## src/rtl/rx_ltssm_substate_monitor_if.sv

```systemverilog
// rx_ltssm_substate_monitor_if: LTSSM-side request/report bus for the RX substate monitor.
// Optional fail status signals exist when RX_LTSSM_FAIL_STATUS_EN is defined.
interface rx_ltssm_substate_monitor_if #(
    parameter int MAXLANES = 16
);
    logic [3:0]          substate;
    logic                rearm;
    logic                force_detect;
    logic [MAXLANES-1:0] active_lanes;
    logic [MAXLANES-1:0] os_match;
    logic                rx_eidle_exit;
    logic                finish;
    logic [3:0]          exit_to;
    logic [MAXLANES-1:0] os_checker_en;
    logic [4:0]          required_count;
    logic                disable_descrambler;
    logic                busy;
`ifdef RX_LTSSM_FAIL_STATUS_EN
    logic [7:0]          fail_count;
    logic [MAXLANES-1:0] fail_lanes;
`endif

    modport master (
        output substate, rearm, force_detect, active_lanes, os_match, rx_eidle_exit,
        input  finish, exit_to, os_checker_en, required_count, disable_descrambler, busy
`ifdef RX_LTSSM_FAIL_STATUS_EN
        , input fail_count, fail_lanes
`endif
    );

    modport slave (
        input  substate, rearm, force_detect, active_lanes, os_match, rx_eidle_exit,
        output finish, exit_to, os_checker_en, required_count, disable_descrambler, busy
`ifdef RX_LTSSM_FAIL_STATUS_EN
        , output fail_count, fail_lanes
`endif
    );
endinterface

```

## src/rtl/rx_ltssm_substate_monitor.sv

```systemverilog
// rx_ltssm_substate_monitor: arms per-lane OS checkers for an LTSSM substate and judges success/timeout.
// Define RX_LTSSM_FAIL_STATUS_EN to add fail_count/fail_lanes status outputs.
module rx_ltssm_substate_monitor #(
    parameter int MAXLANES     = 16,
    parameter int TICKS_PER_MS = 250000,
    parameter int MS_W         = 6
) (
    input logic clk,
    input logic reset,
    rx_ltssm_substate_monitor_if.slave bus
);
    localparam logic [1:0] IDLE    = 2'd0;
    localparam logic [1:0] COUNT   = 2'd1;
    localparam logic [1:0] SUCCESS = 2'd2;
    localparam logic [1:0] FAIL    = 2'd3;
    localparam int PRE_W = TICKS_PER_MS > 1 ? $clog2(TICKS_PER_MS) : 1;
    localparam logic [PRE_W-1:0] PRE_TOP = PRE_W'(TICKS_PER_MS - 1);

    logic [1:0]      state;
    logic [3:0]      latched;
    logic [3:0]      lastSubstate;
    logic [3:0]      exitReg;
    logic            forced;
    logic            disReg;
    logic [MS_W-1:0] msCnt;
    logic [PRE_W-1:0] preCnt;
    logic [4:0]      reqCount;
    logic            lanesOk;
    logic            timeoutNow;
    logic            successNow;
    logic            accept;
    logic            finishNow;
    logic [3:0]      nextExit;

    function automatic logic [4:0] countFor(input logic [3:0] s);
        return (s == 4'd0 || s == 4'd1) ? 5'd0 :
               (s == 4'd2 || s == 4'd3 || s == 4'd8 || s == 4'd9) ? 5'd8 : 5'd2;
    endfunction

    function automatic logic [MS_W-1:0] msFor(input logic [3:0] s);
        return s == 4'd0 ? MS_W'(12) :
               s == 4'd1 ? MS_W'(0) :
               s == 4'd3 ? MS_W'(48) :
               (s == 4'd6 || s == 4'd9) ? MS_W'(2) : MS_W'(24);
    endfunction

    // Decode success/timeout and build the outputs that must be valid in the finish cycle itself.
    always_comb begin
        lanesOk    = (|bus.active_lanes) && ((bus.os_match & bus.active_lanes) == bus.active_lanes);
        timeoutNow = (preCnt == '0) && (msCnt == MS_W'(1));
        successNow = latched == 4'd0 ? (bus.rx_eidle_exit || timeoutNow) :
                     latched == 4'd1 ? 1'b1 : lanesOk;
        accept     = (state == IDLE) && !bus.rearm && (bus.substate <= 4'd9) && (bus.substate != lastSubstate);
        finishNow  = (state == SUCCESS || state == FAIL) && !bus.force_detect;
        nextExit   = state == FAIL ? 4'd0 : forced ? 4'd1 : latched + 4'd1;
        bus.finish              = finishNow;
        bus.exit_to             = finishNow ? nextExit : exitReg;
        bus.disable_descrambler = (finishNow && state == SUCCESS && latched == 4'd9 && !forced) ? 1'b0 : disReg;
        bus.os_checker_en       = state == COUNT ? bus.active_lanes : '0;
        bus.required_count      = reqCount;
        bus.busy                = state != IDLE;
    end

    // Main FSM with ms prescaler; force_detect overrides everything but reset.
    always_ff @(posedge clk) begin
        if (!reset) begin
            state        <= IDLE;
            latched      <= 4'd0;
            lastSubstate <= 4'hF;
            forced       <= 1'b0;
            exitReg      <= 4'd0;
            disReg       <= 1'b1;
            msCnt        <= '0;
            preCnt       <= '0;
            reqCount     <= 5'd0;
        end else if (bus.force_detect) begin
            state    <= COUNT;
            latched  <= 4'd0;
            forced   <= 1'b1;
            msCnt    <= msFor(4'd0);
            preCnt   <= PRE_TOP;
            reqCount <= countFor(4'd0);
            disReg   <= 1'b1;
        end else if (state == IDLE) begin
            if (bus.rearm) begin
                lastSubstate <= 4'hF;
            end else if (accept) begin
                state    <= COUNT;
                latched  <= bus.substate;
                msCnt    <= msFor(bus.substate);
                preCnt   <= PRE_TOP;
                reqCount <= countFor(bus.substate);
                disReg   <= 1'b1;
            end
        end else if (state == COUNT) begin
            if (preCnt == '0) begin
                preCnt <= PRE_TOP;
                msCnt  <= msCnt - MS_W'(1);
            end else begin
                preCnt <= preCnt - PRE_W'(1);
            end
            if (successNow) begin
                state <= SUCCESS;
            end else if (timeoutNow) begin
                state <= FAIL;
            end
        end else begin
            state        <= IDLE;
            forced       <= 1'b0;
            lastSubstate <= latched;
            exitReg      <= nextExit;
            if (state == SUCCESS && latched == 4'd9 && !forced) begin
                disReg <= 1'b0;
            end
        end
    end

`ifdef RX_LTSSM_FAIL_STATUS_EN
    logic [7:0]          failCnt;
    logic [MAXLANES-1:0] failLanes;

    // Saturating FAIL counter and snapshot of the lanes that never matched.
    always_ff @(posedge clk) begin
        if (!reset) begin
            failCnt   <= 8'd0;
            failLanes <= '0;
        end else if (finishNow && state == FAIL) begin
            failCnt   <= failCnt == 8'hFF ? failCnt : failCnt + 8'd1;
            failLanes <= bus.active_lanes & ~bus.os_match;
        end
    end

    assign bus.fail_count = failCnt;
    assign bus.fail_lanes = failLanes;
`endif
endmodule
```

## src/flat_wrapper.sv

```systemverilog
// flat-port wrapper written by rule: the top's interface ports become plain ports
module rx_ltssm_substate_monitor_flat 
#(
    parameter int MAXLANES     = 16,
    parameter int TICKS_PER_MS = 250000,
    parameter int MS_W         = 6
)
  (clk, reset, bus_substate, bus_rearm, bus_force_detect, bus_active_lanes, bus_os_match, bus_rx_eidle_exit, bus_finish, bus_exit_to, bus_os_checker_en, bus_required_count, bus_disable_descrambler, bus_busy);
  rx_ltssm_substate_monitor_if #(.MAXLANES(MAXLANES)) bus_i ();
  input logic clk;
  input logic reset;
  input wire logic [$bits(bus_i.substate)-1:0] bus_substate;
  input wire logic [$bits(bus_i.rearm)-1:0] bus_rearm;
  input wire logic [$bits(bus_i.force_detect)-1:0] bus_force_detect;
  input wire logic [$bits(bus_i.active_lanes)-1:0] bus_active_lanes;
  input wire logic [$bits(bus_i.os_match)-1:0] bus_os_match;
  input wire logic [$bits(bus_i.rx_eidle_exit)-1:0] bus_rx_eidle_exit;
  output wire logic [$bits(bus_i.finish)-1:0] bus_finish;
  output wire logic [$bits(bus_i.exit_to)-1:0] bus_exit_to;
  output wire logic [$bits(bus_i.os_checker_en)-1:0] bus_os_checker_en;
  output wire logic [$bits(bus_i.required_count)-1:0] bus_required_count;
  output wire logic [$bits(bus_i.disable_descrambler)-1:0] bus_disable_descrambler;
  output wire logic [$bits(bus_i.busy)-1:0] bus_busy;
  assign bus_i.substate = bus_substate;
  assign bus_i.rearm = bus_rearm;
  assign bus_i.force_detect = bus_force_detect;
  assign bus_i.active_lanes = bus_active_lanes;
  assign bus_i.os_match = bus_os_match;
  assign bus_i.rx_eidle_exit = bus_rx_eidle_exit;
  assign bus_finish = bus_i.finish;
  assign bus_exit_to = bus_i.exit_to;
  assign bus_os_checker_en = bus_i.os_checker_en;
  assign bus_required_count = bus_i.required_count;
  assign bus_disable_descrambler = bus_i.disable_descrambler;
  assign bus_busy = bus_i.busy;
  rx_ltssm_substate_monitor #(.MAXLANES(MAXLANES), .TICKS_PER_MS(TICKS_PER_MS), .MS_W(MS_W)) u_core (.clk(clk), .reset(reset), .bus(bus_i));
endmodule
```

## config.mk

```make
export PLATFORM = asap7
export DESIGN_NAME = rx_ltssm_substate_monitor_flat
export DESIGN_NICKNAME = d
export VERILOG_FILES = /design/src/rtl/rx_ltssm_substate_monitor_if.sv /design/src/rtl/rx_ltssm_substate_monitor.sv /design/src/flat_wrapper.sv
export SDC_FILE = /design/constraint.sdc
export NUM_CORES = 1
export LEC_CHECK = 0
export ABC_AREA = 1
export ABC_CLOCK_PERIOD_IN_PS = 605
export BUFFER_PORTS_ARGS = -buffer_cell BUFx4_ASAP7_75t_R
export CELL_PAD_IN_SITES_DETAIL_PLACEMENT = 1
export CELL_PAD_IN_SITES_GLOBAL_PLACEMENT = 2
export CORE_UTILIZATION = 38
export CORNER = BC
export CTS_BUF_LIST = BUFx4_ASAP7_75t_R BUFx8_ASAP7_75t_R
export CTS_CLUSTER_SIZE = 10
export DETAILED_ROUTE_END_ITERATION = 10
export PLACE_DENSITY_LB_ADDON = 0.1
export SLEW_MARGIN = 20
export SYNTH_ARGS = -nofsm -noshare
export SYNTH_HDL_FRONTEND = slang
export SYNTH_SLANG_ARGS = --single-unit
```

## constraint.sdc

```tcl
# times in ps, capacitances in fF
create_clock -name clk -period 605 [get_ports clk]
set_input_delay 121 -clock clk [delete_from_list [all_inputs] [get_ports clk]]
set_output_delay 121 -clock clk [all_outputs]
set_load 1 [all_outputs]
```

Word level (Yosys, flattened, before mapping). Index checks and enable logic that the tools add are counted.

$add $sub $neg: 3. Reductions and logical operators: 44. Eq/ne operators: 24. Multiplexer cells: 43. $lt $le $gt $ge: 1. Bitwise operators: 6.

Operators by type and width (count): two-way mux 18 bit (6); two-way mux 6 bit (8); two-way mux 4 bit (8); AND reduction 3 bit (7); logical NOT 18 bit (1); subtractor 18 x 1 -> 18 bit (second input constant) (1); AND 16 bit (1); == test 16 bit (1); two-way mux 16 bit (1); OR reduction 16 bit (1); == test 4 bit (second input constant) (3); two-way mux 1 bit (12); two-way mux 2 bit (6); AND reduction 4 bit (3); logical AND 1 bit (11); two-way mux 5 bit (2); == test 4 x 1 -> 1 bit (second input constant) (2); == test 4 x 2 -> 1 bit (second input constant) (2); logical NOT 4 bit (2); != test 2 bit (second input constant) (4); nonzero test 2 bit (4); logical OR 1 bit (7); == test 6 x 1 -> 1 bit (second input constant) (1); nonzero test 3 bit (2); 17 further kinds (25).

Word-level logic and storage cells: 133. Input port bits: 41. Output and inout bits: 28. Flip-flop bits (word level): 45.

Logic depth before layout (Yosys ltp). Gate-level depths: netlist of run 1.

Word-level depth: 10. Mapped depth: 10. Gate-level depth less buffers: 10.

Worst setup path after synthesis of run 1. Ideal clock, no wire load.

Kind: input to output. Start point: input bus_force_detect. End point: output bus_exit_to[1]. Setup slack: 254.1 ps. Stages on the path: 6. Required time: 484.0 ps. Arrival time: 229.9 ps. Path buffers: 2. Cells stage by stage: BUFx2 -> NOR2x1 -> INVx1 -> NOR2x1 -> AO32x1 -> BUFx2.

Longest elaborated chain between the ends: 3.

RTL lines: start, declared (RTL line flat_wrapper.sv:14) `input wire logic [$bits(bus_i.force_detect)-1:0] bus_force_detect;`; logical NOT 1 bit (RTL line rx_ltssm_substate_monitor.sv:54) `finishNow = (state == SUCCESS || state == FAIL) && !bus.force_detect;`; logical AND 1 bit (RTL line rx_ltssm_substate_monitor.sv:54); net bus_finish (RTL line flat_wrapper.sv:18) `output wire logic [$bits(bus_i.finish)-1:0] bus_finish;`; two-way mux 4 bit (RTL line rx_ltssm_substate_monitor.sv:57) `bus.exit_to = finishNow ? nextExit : exitReg;`; end, declared (RTL line flat_wrapper.sv:19) `output wire logic [$bits(bus_i.exit_to)-1:0] bus_exit_to;`.

The timed path passes the listed nets, and every way through them passes these cells.

Worst setup path after layout of run 1.
Start point: register u_core.state[1]. End point: output bus_exit_to[1].

Longest elaborated chain between the ends: 4. Elaborated cells on any way between the ends: 6. Classes of those cells: eq/ne: 2; mux: 2; reduce/logical: 2.

RTL lines: start, declared (RTL line rx_ltssm_substate_monitor.sv:19) `logic [1:0] state;`; start signal, assigned (RTL line rx_ltssm_substate_monitor.sv:67) `state <= IDLE;`; start signal, assigned (RTL line rx_ltssm_substate_monitor.sv:77) `state <= COUNT;`; start signal, assigned (RTL line rx_ltssm_substate_monitor.sv:88) `state <= COUNT;`; == test 2 bit (on tied branches) (RTL line rx_ltssm_substate_monitor.sv:54, rx_ltssm_substate_monitor.sv:55); logical OR 1 bit (RTL line rx_ltssm_substate_monitor.sv:54); logical AND 1 bit (RTL line rx_ltssm_substate_monitor.sv:54); two-way mux 4 bit * (RTL line rx_ltssm_substate_monitor.sv:57).

Mark *: on every way between the ends. The rest lies on a longest branch, timed or not.

==> results of run 1 <==
==> worst max-delay path: cells and delay by family (launching register included) <==
| family | cells | cell delay (ps) |
|---|---|---|
| flops | 1 | 87 |
| simple gates | 2 | 52 |
| buf+inv | 2 | 47 |
| compound gates | 1 | 24 |
==> placed cells by master, fill, tap and decap left out, drive strengths merged <==
| cell type | n |
|---|---|
| NAND2 | 44 |
| TIELO | 3 |
| AO32 | 3 |
| OR3 | 1 |
| XOR2 | 9 |
| OR4 | 2 |
| AO22 | 3 |
| BUF | 72 |
| AO21 | 12 |
| OAI21 | 21 |
| AO221 | 1 |
| AND4 | 1 |
| DFFHQN | 42 |
| OA211 | 4 |
| OA21 | 19 |
| AND5 | 1 |
| AOI21 | 24 |
| NAND3 | 10 |
| XNOR2 | 6 |
| OAI22 | 1 |
| OR2 | 3 |
| INV | 67 |
| OR5 | 3 |
| AND2 | 23 |
| AND3 | 15 |
| AOI211 | 1 |
| OA22 | 1 |
| AOI22 | 5 |
| NOR2 | 47 |
| NOR3 | 5 |
==> through the flow <==
step | cell area (um^2) | setup WS, ps | utilization (%) | total power (uW)
after floorplan | 45.3 | 254 | - | 227
after global placement | 53.1 | 238 | 45.3 | 252
after detailed placement | 53.1 | 236 | 45.3 | 253
after CTS | 53.8 | 224 | 45.9 | 316
after global routing | 53.8 | 210 | 45.9 | 324
final | 53.8 | 226 | 45.9 | 313
==> state kept, by name, indices dropped and copies added (netlist names) <==
name,cells
u_core.lastSubstate,4
u_core.forced,1
u_core.exitReg,4
u_core.bus.required_count,2
u_core.disReg,1
u_core.msCnt,6
u_core.state,2
u_core.preCnt,18
u_core.latched,4
==> cell families after synthesis <==
| group | share of synthesized area, % |
|---|---|
| simple gates | 34.3 |
| compound gates | 23.8 |
| buf+inv | 9.38 |
| flops | 27.1 |
| xor+xnor | 5.35 |
| other cells | 0.0966 |
==> cell type report <==
class / count / share of cell area, %
clock buffer: 7 / 1.33
clock inverter: 1 / 0.135
inverter: 66 / 5.55
multi-input combinational: 265 / 53.3
sequential: 42 / 22.7
tap: 80 / 4.33
tie: 3 / 0.244
timing repair buffer: 65 / 12.3
==> where the power goes <==
group | switching [uW] | internal (uW) | total (uW)
Sequential | 8.50 | 115 | 124
Combinational | 66.7 | 57.8 | 125
Clock | 36.8 | 28.6 | 65.4
Total | 112 | 201 | 313
==> layer usage <==
layer | up-vias | part of all wire [%] | routed length, um
M2 | 1704 | 38 | 368
M7 | - | 0 | 0
M5 | 0 | 6.8 | 65
M6 | 0 | 0 | 0
M1 | 1365 | - | -
M4 | 72 | 3.8 | 36
M3 | 91 | 51 | 490
==> final timing paths <==
kind / from / to / slack, ps / depth (start not counted)
setup / recovery: u_core.state[1] / bus_exit_to[1] / 226 / 5
hold / removal: u_core.lastSubstate[2] / u_core.lastSubstate[2] / 36 / 1
setup reg to reg: u_core.state[1] / u_core.preCnt[14] / 293 / 8
hold reg to reg: u_core.lastSubstate[2] / u_core.lastSubstate[2] / 36 / 1
==> results list, run 1 <==
* Area of the multi-input gates: 28.7 um^2
* Chip Height: 12.9 um
* Portion of the clock cycle consumed by the worst path in the final layout: 62.6%
- The worst path needs 379 ps of the cycle, external delays included.
- After synthesis, the cell types taking the most area are DFFHQNx1_ASAP7_75t_R (27%), NOR2x1_ASAP7_75t_R (8.5%), NAND2x1_ASAP7_75t_R (7.0%).
- Final-layout setup total negative slack: 0 ps
- Total count of hold-check failures in the final report: 0
- For this run, the total global-route usage over all layers was measured as 7.38%.
- # diodes: 0
- After clock tree synthesis, the clock-pin slew on the worst setup and hold paths is 19 ps.
- Counting instances in the post-synthesis netlist gives the leading cell types as INVx1_ASAP7_75t_R (63), NOR2x1_ASAP7_75t_R (44), DFFHQNx1_ASAP7_75t_R (42).
- In the routed layout, each cell is associated on average with a via count of 6.11.
* Delay of the slowest cell on the worst path: 87 ps
- In this run the tightest slew margin relative to its limit is 60.5%.
- In this run the static leakage power is 0.0334 uW.
- For the pin with the worst max-slew slack, the measured transition is 126 ps.
* CTS sink count: 42
- Area share of the largest cell type after synthesis: 27.1%
- The number of clock buffers added by TritonCTS is 5.
* Vias after detailed routing: 3232
- In this run the worst path has a maximum fanout of 20.
* Clock root cell: BUFx4_ASAP7_75t_R
* Drt pass-1 iters: 2
- Status: finished clean
- The number of max-slew violations in the final report was 0.
- The detail route stage leaves a number of antenna-violating nets equal to 0.
- H-tree depth reported by CTS: 2
- In this run, placement finished with an instance count of 521.
- Data arrival, critical path: 258 ps
* Data required time of the worst path: 484 ps
- After synthesis, the netlist uses 38 different library cells.
- The setup path with the least slack is of type reg2out.
- Measured along the x axis, the die boundary spans 12.9 um.
- Routed wire length: 960 um
* M4 capacity usage during global routing: 2.12%
- Non-filler cells, final: 529
- Fraction of layout instances using a drive strength above 1: 33.6%
* Filler Cells Inserted: 822
* Quantity of I/O buffers inserted on ports: 65
* Number of cells produced by synthesis: 390
- Combined flip-flop and latch cell area: 12.2 um^2
- Initial drt markers: 39
* Half-perimeter wire length after placement: 792 um
* Row count: 40
- Setup violations remaining at the end of the flow were counted as 0.
- Entering global routing, the biggest net connects 21 pins.
- The largest individual stage delay along the critical path comes from the cell DFFHQNx1_ASAP7_75t_R.
- Die Footprint: 167 um^2
* First-pass GRT wire length: 1590 um
* Post-synthesis sequential area ratio: 27.1%
* Peak supply drop: 2.05 mV
* Insertion delay to the later sink of the worst-skew pair: 44 ps
- The tightest hold path in the finished design has a slack of 36.3 ps.
- Avg Inst Size Synth: 0.116 um^2
- In this run the post-CTS setup repair buffer count came out at 0.
* CORE AREA: 117 um^2
* Number of top-level pins: 69
- Post-synthesis register bit count: 42
- For this run, global-route usage on M3 was measured as 16.0%.
* CTS hold repair buffers: 0
- Number of design rule violations left after detail routing: 0
- In this run the power density over the cells is 5820 nW/um^2.
- TritonCTS built the clock tree.
* Most Crowded Layer GR: M3
- Proportion of synthesized flip-flops having asynchronous set or reset: 0%
* Layout Skew: 3.32 ps
- The synthesized design spends more area on one cell type than any other, namely DFFHQNx1_ASAP7_75t_R.
- Static timing analysis puts the maximum clock frequency at 2640 MHz.
- The most used flip-flop cell after synthesis is DFFHQNx1_ASAP7_75t_R.
- After global routing the overflow that remains totals 0.
- In the global route stage, M2 resource usage came out at 14.9%.
- Placer's final routability congestion estimate: 0.516
* Type of element launching the critical path: register
* Most frequent CP cell: NOR2x1_ASAP7_75t_R
* Quantity of gates resized following cts: 0
* CP cell instances: NOR2x1 -> INVx1 -> NOR2x1 -> AO32x1 -> BUFx4
- For this run, the number of Yosys warnings is 1.
* Via count of the first global-routing pass: 3453
- Yosys instantiated no cell more often than INVx1_ASAP7_75t_R.
- Area delta synth->final: 19.0%
- Unrepaired setup endpoints after global routing: false
- Number of maximum-capacitance constraint violations: 0
- The clock passes through at most 2 buffers.
* Final net count: 489
* WL/cell: 1.81 um
* Type of the most critical hold path: reg2reg
- Post-synth design cell area: 45.3 um^2
- Starting utilization of the core area: 38.6%
- Category of the worst setup path capture point: output pin
(Power assumes the default switching activity.)
==> inputs of run 2 (changes only) <==
- ABC_AREA: 1 -> 0
- ABC_CLOCK_PERIOD_IN_PS: 605 -> 320
- CORE_UTILIZATION: 38 -> 32
- clock period: 605 -> 320 ps (I/O delays scaled with it)
==> results list, run 2 <==
- The worst path uses 82.7% of the clock period.
- Setup slack closes at 55.3 ps.
- The worst hold path belongs to the class reg2reg.
* Vias after detailed routing: 3017
* Most common library cell in the layout ignoring fill and taps: BUFx4_ASAP7_75t_R
- The analysis attributes to net switching a power of 149 uW.
- Most used cells in the layout excluding fill and tap cells: BUFx4_ASAP7_75t_R (70), INVx1_ASAP7_75t_R (42), DFFHQNx1_ASAP7_75t_R (42)
- The signal on the critical path passes through OR3x1 -> XOR2x2 -> AO22x1 -> BUFx4.
* Number of top-level pins: 69
- After detailed routing, the number of vias per cell comes to 6.59.
* Synth cell count leaders: DFFHQNx1_ASAP7_75t_R (42), INVx1_ASAP7_75t_R (42), AND3x1_ASAP7_75t_R (36)
* Combined flip-flop and latch cell area: 12.2 um^2
* Area share of the largest cell type after synthesis: 31.6%
- The multi-input combinational cells in the finished layout cover a total of 22.6 um^2.
- Buffers inserted during post-CTS setup optimization: 0
- In this run, synthesis produced a sequential element count of 42.
- CTS tree: done
- Clk pwr share: 24.7%
- After global routing the overflow that remains totals 0.
* Largest register FFs: 18
- Global routing used 6.82% of the available tracks.
* Final-layout setup total negative slack: 0 ps
* Maximum count of clock buffers along a single path: 2
- After the first detailed-routing iteration, the DRC count stood at 57.
- Peak supply drop: 4.93 mV
- Post-synthesis sequential area ratio: 31.6%
- Proportion of synthesized flip-flops having asynchronous set or reset: 0%
* Fraction of layout instances using a drive strength above 1: 37.8%
- Data required time of the worst path: 256 ps
- Static timing analysis puts the maximum clock frequency at 3780 MHz.
- The hold violation count in the final report is 0.
- The synthesized netlist contains 35 unique library cells.
- Biggest regs: u_core.preCnt x18, u_core.msCnt x6
- Filler Cells Inserted: 755
* Logic gate share of total power: 29.7%
- u_core.preCnt holds more flip-flops than any other register.
- Peak fanout along the critical path: 8
* CTS sink count: 42
* Share of the synthesized area in compound gates (AO/OA/AOI/OAI): 22.3%
- Post-Place Setup Slack: 47.4 ps
* Biggest area consumer among synthesized cells: DFFHQNx1_ASAP7_75t_R
* Drt pass-1 iters: 3
- Setup-failing EPs final: 0
- The cell sitting at the root of the clock tree is a BUFx4_ASAP7_75t_R.
- Counting cells, the worst reg-to-reg path comes to 6.
* # diodes: 0
- In this run the vertical extent of the chip is 13 um.
- After Yosys synthesis, and, or, nand and nor cells account for 29.9% of the synthesized area.
* Clock transition time at the flip-flop clock pins of the worst setup and hold paths: 20 ps
* Routed wire length: 916 um
- Detail Route M4 WL: 66 um
* Wire length on M2: 383 um
* Crit Path Class: reg2out
- The flow ran to the end, and the final reports show no timing, DRC or antenna violations.
* Quantity of gates resized following cts: 0
* Main combinational cell family by area after synthesis: simple AND/OR/NAND/NOR gates
- The synthesized netlist devotes 6.29% of its cell area to XOR and XNOR gates.
- Die Footprint: 169 um^2
* Dominant synthesized flop cell: DFFHQNx1_ASAP7_75t_R
- After detailed routing, the average wire length per cell comes to 2.00 um.
- The clock reaches the later pin of the worst-skew pair after 45 ps.
- For this design the ratio of total power to cell area is 10200 nW/um^2.
* Sw frac: 31.1%
* Half-perimeter wire length after placement: 724 um
* Number of design rule violations left after detail routing: 0
- The via count of the first global-routing pass was 3092.
* Top area cells in the synthesized netlist: DFFHQNx1_ASAP7_75t_R (32%), AND3x1_ASAP7_75t_R (8.1%), AO21x1_ASAP7_75t_R (4.7%)
- The worst path in the final design needs a cycle of 265 ps, including I/O delays and setup.
- Counting the buffers created by CTS gives 5.
- M3 wire len: 428 um
- Data arrival, critical path: 201 ps
- At the end of the flow, the number of nets in the layout was 418.
- From synthesis to final layout, the design area changed by 21.4%.
- Quantity of I/O buffers inserted on ports: 65
- Row count: 40
- Total count of max-transition violations in the final report: 0
- First-pass GRT wire length: 1450 um
- The cell count after synthesis came out at 320.
- In this run the cell area of the synthesized design comes to 38.7 um^2.
* Number of maximum-capacitance constraint violations: 0
- Instance count along the most critical hold path: 1
* Maximum number of pins on one net before global-route repair: 25
- The worst setup path is launched from a register.
- Avg Inst Size Synth: 0.121 um^2
- Setup repair after global routing left no endpoint under its margin.
- Of the total synthesized cell area, the portion taken by full adders, half adders and majority gates is 0%.
* CORE AREA: 118 um^2
- Slowest-stage cell, CP: DFFHQNx1_ASAP7_75t_R
- In this run the tightest slew margin relative to its limit is 74.3%.
- STA classifies the critical path endpoint as an output pin.
- The clock tree synthesis step divided the H-tree into 2 levels.
- Reg power frac: 45.6%
- For the final database, setup skew stands at 2.87 ps.
- For this design the static power due to leakage is 0.0297 uW.
- Die span in x: 13 um
* Final core occ: 39.7%
* CTS hold repair buffers: 0
* Worst hold margin: 36.1 ps
* Placer's final routability congestion estimate: 0.523
* Antenna-violating nets left: 0
- Internal power comes to 331 uW.
* Delay of the slowest cell on the worst path: 61 ps
* Top metal layer carrying routed signals: M5
* Slew at the pin closest to its max-slew limit: 82.4 ps
- Starting utilization of the core area: 32.7%
* Syn. warnings: 1
==> run 2: final cells by class <==
type	instances	share of cell area, %
Tap cell	80	4.96
Sequential cell	42	26.0
Tie cell	3	0.279
Multi-Input combinational cell	213	48.2
Clock inverter	3	0.527
Inverter	43	4.09
Clock buffer	5	1.09
Timing Repair Buffer	69	14.9
==> run 2: worst max-delay path, delay by kind of cell (launching register included) <==
family,cells,cell delay (ps)
flip-flops,1,61
AND/OR/NAND/NOR,1,31
XOR/XNOR,1,25
buffers and inverters,1,19
AO/OA/AOI/OAI,1,19
==> run 2: final timing paths <==
check	from	endpoint	slack, ps
setup / recovery	u_core.latched[0]	bus_exit_to[3]	55
hold / removal	u_core.bus.required_count[1]	u_core.bus.required_count[1]	36
setup reg to reg	u_core.preCnt[11]	u_core.preCnt[16]	82
hold reg to reg	u_core.bus.required_count[1]	u_core.bus.required_count[1]	36
==> run 2: cells by family (layout without fill, tap and decap cells) <==
group / count (synthesis) / after routing
AOI/OAI and AO/OA: 78 / 78
xor gates and xnor gates: 15 / 15
buffers and inverters: 64 / 120
DFF: 42 / 42
other: 1 / 3
and+or+nand+nor: 120 / 120
==> run 2: metal layers <==
layer,GRT usage (%),vias to the layer above
M7,0,-
M5,2.30,0
M3,13.3,102
M6,0,0
M2,14.6,1642
M4,3.30,46
M1,-,1227
==> run 2: power groups by stage <==
stage	registers (uW)	logic [uW]	clock network [uW]
3_5_place_dp	227	144	0
3_3_place_gp	227	144	0
5_1_grt	220	150	129
2_1_floorplan	224	108	0
6_report	219	143	118
4_1_cts	219	144	122
==> run 2: through the flow <==
step | area, um^2 | total power [uW] | cells
3_5_place_dp | 46.3 | 370 | 450
6_report | 47.0 | 480 | 458
3_3_place_gp | 46.3 | 370 | 450
4_1_cts | 47.0 | 485 | 458
2_1_floorplan | 38.8 | 332 | 322
5_1_grt | 47.0 | 498 | 458
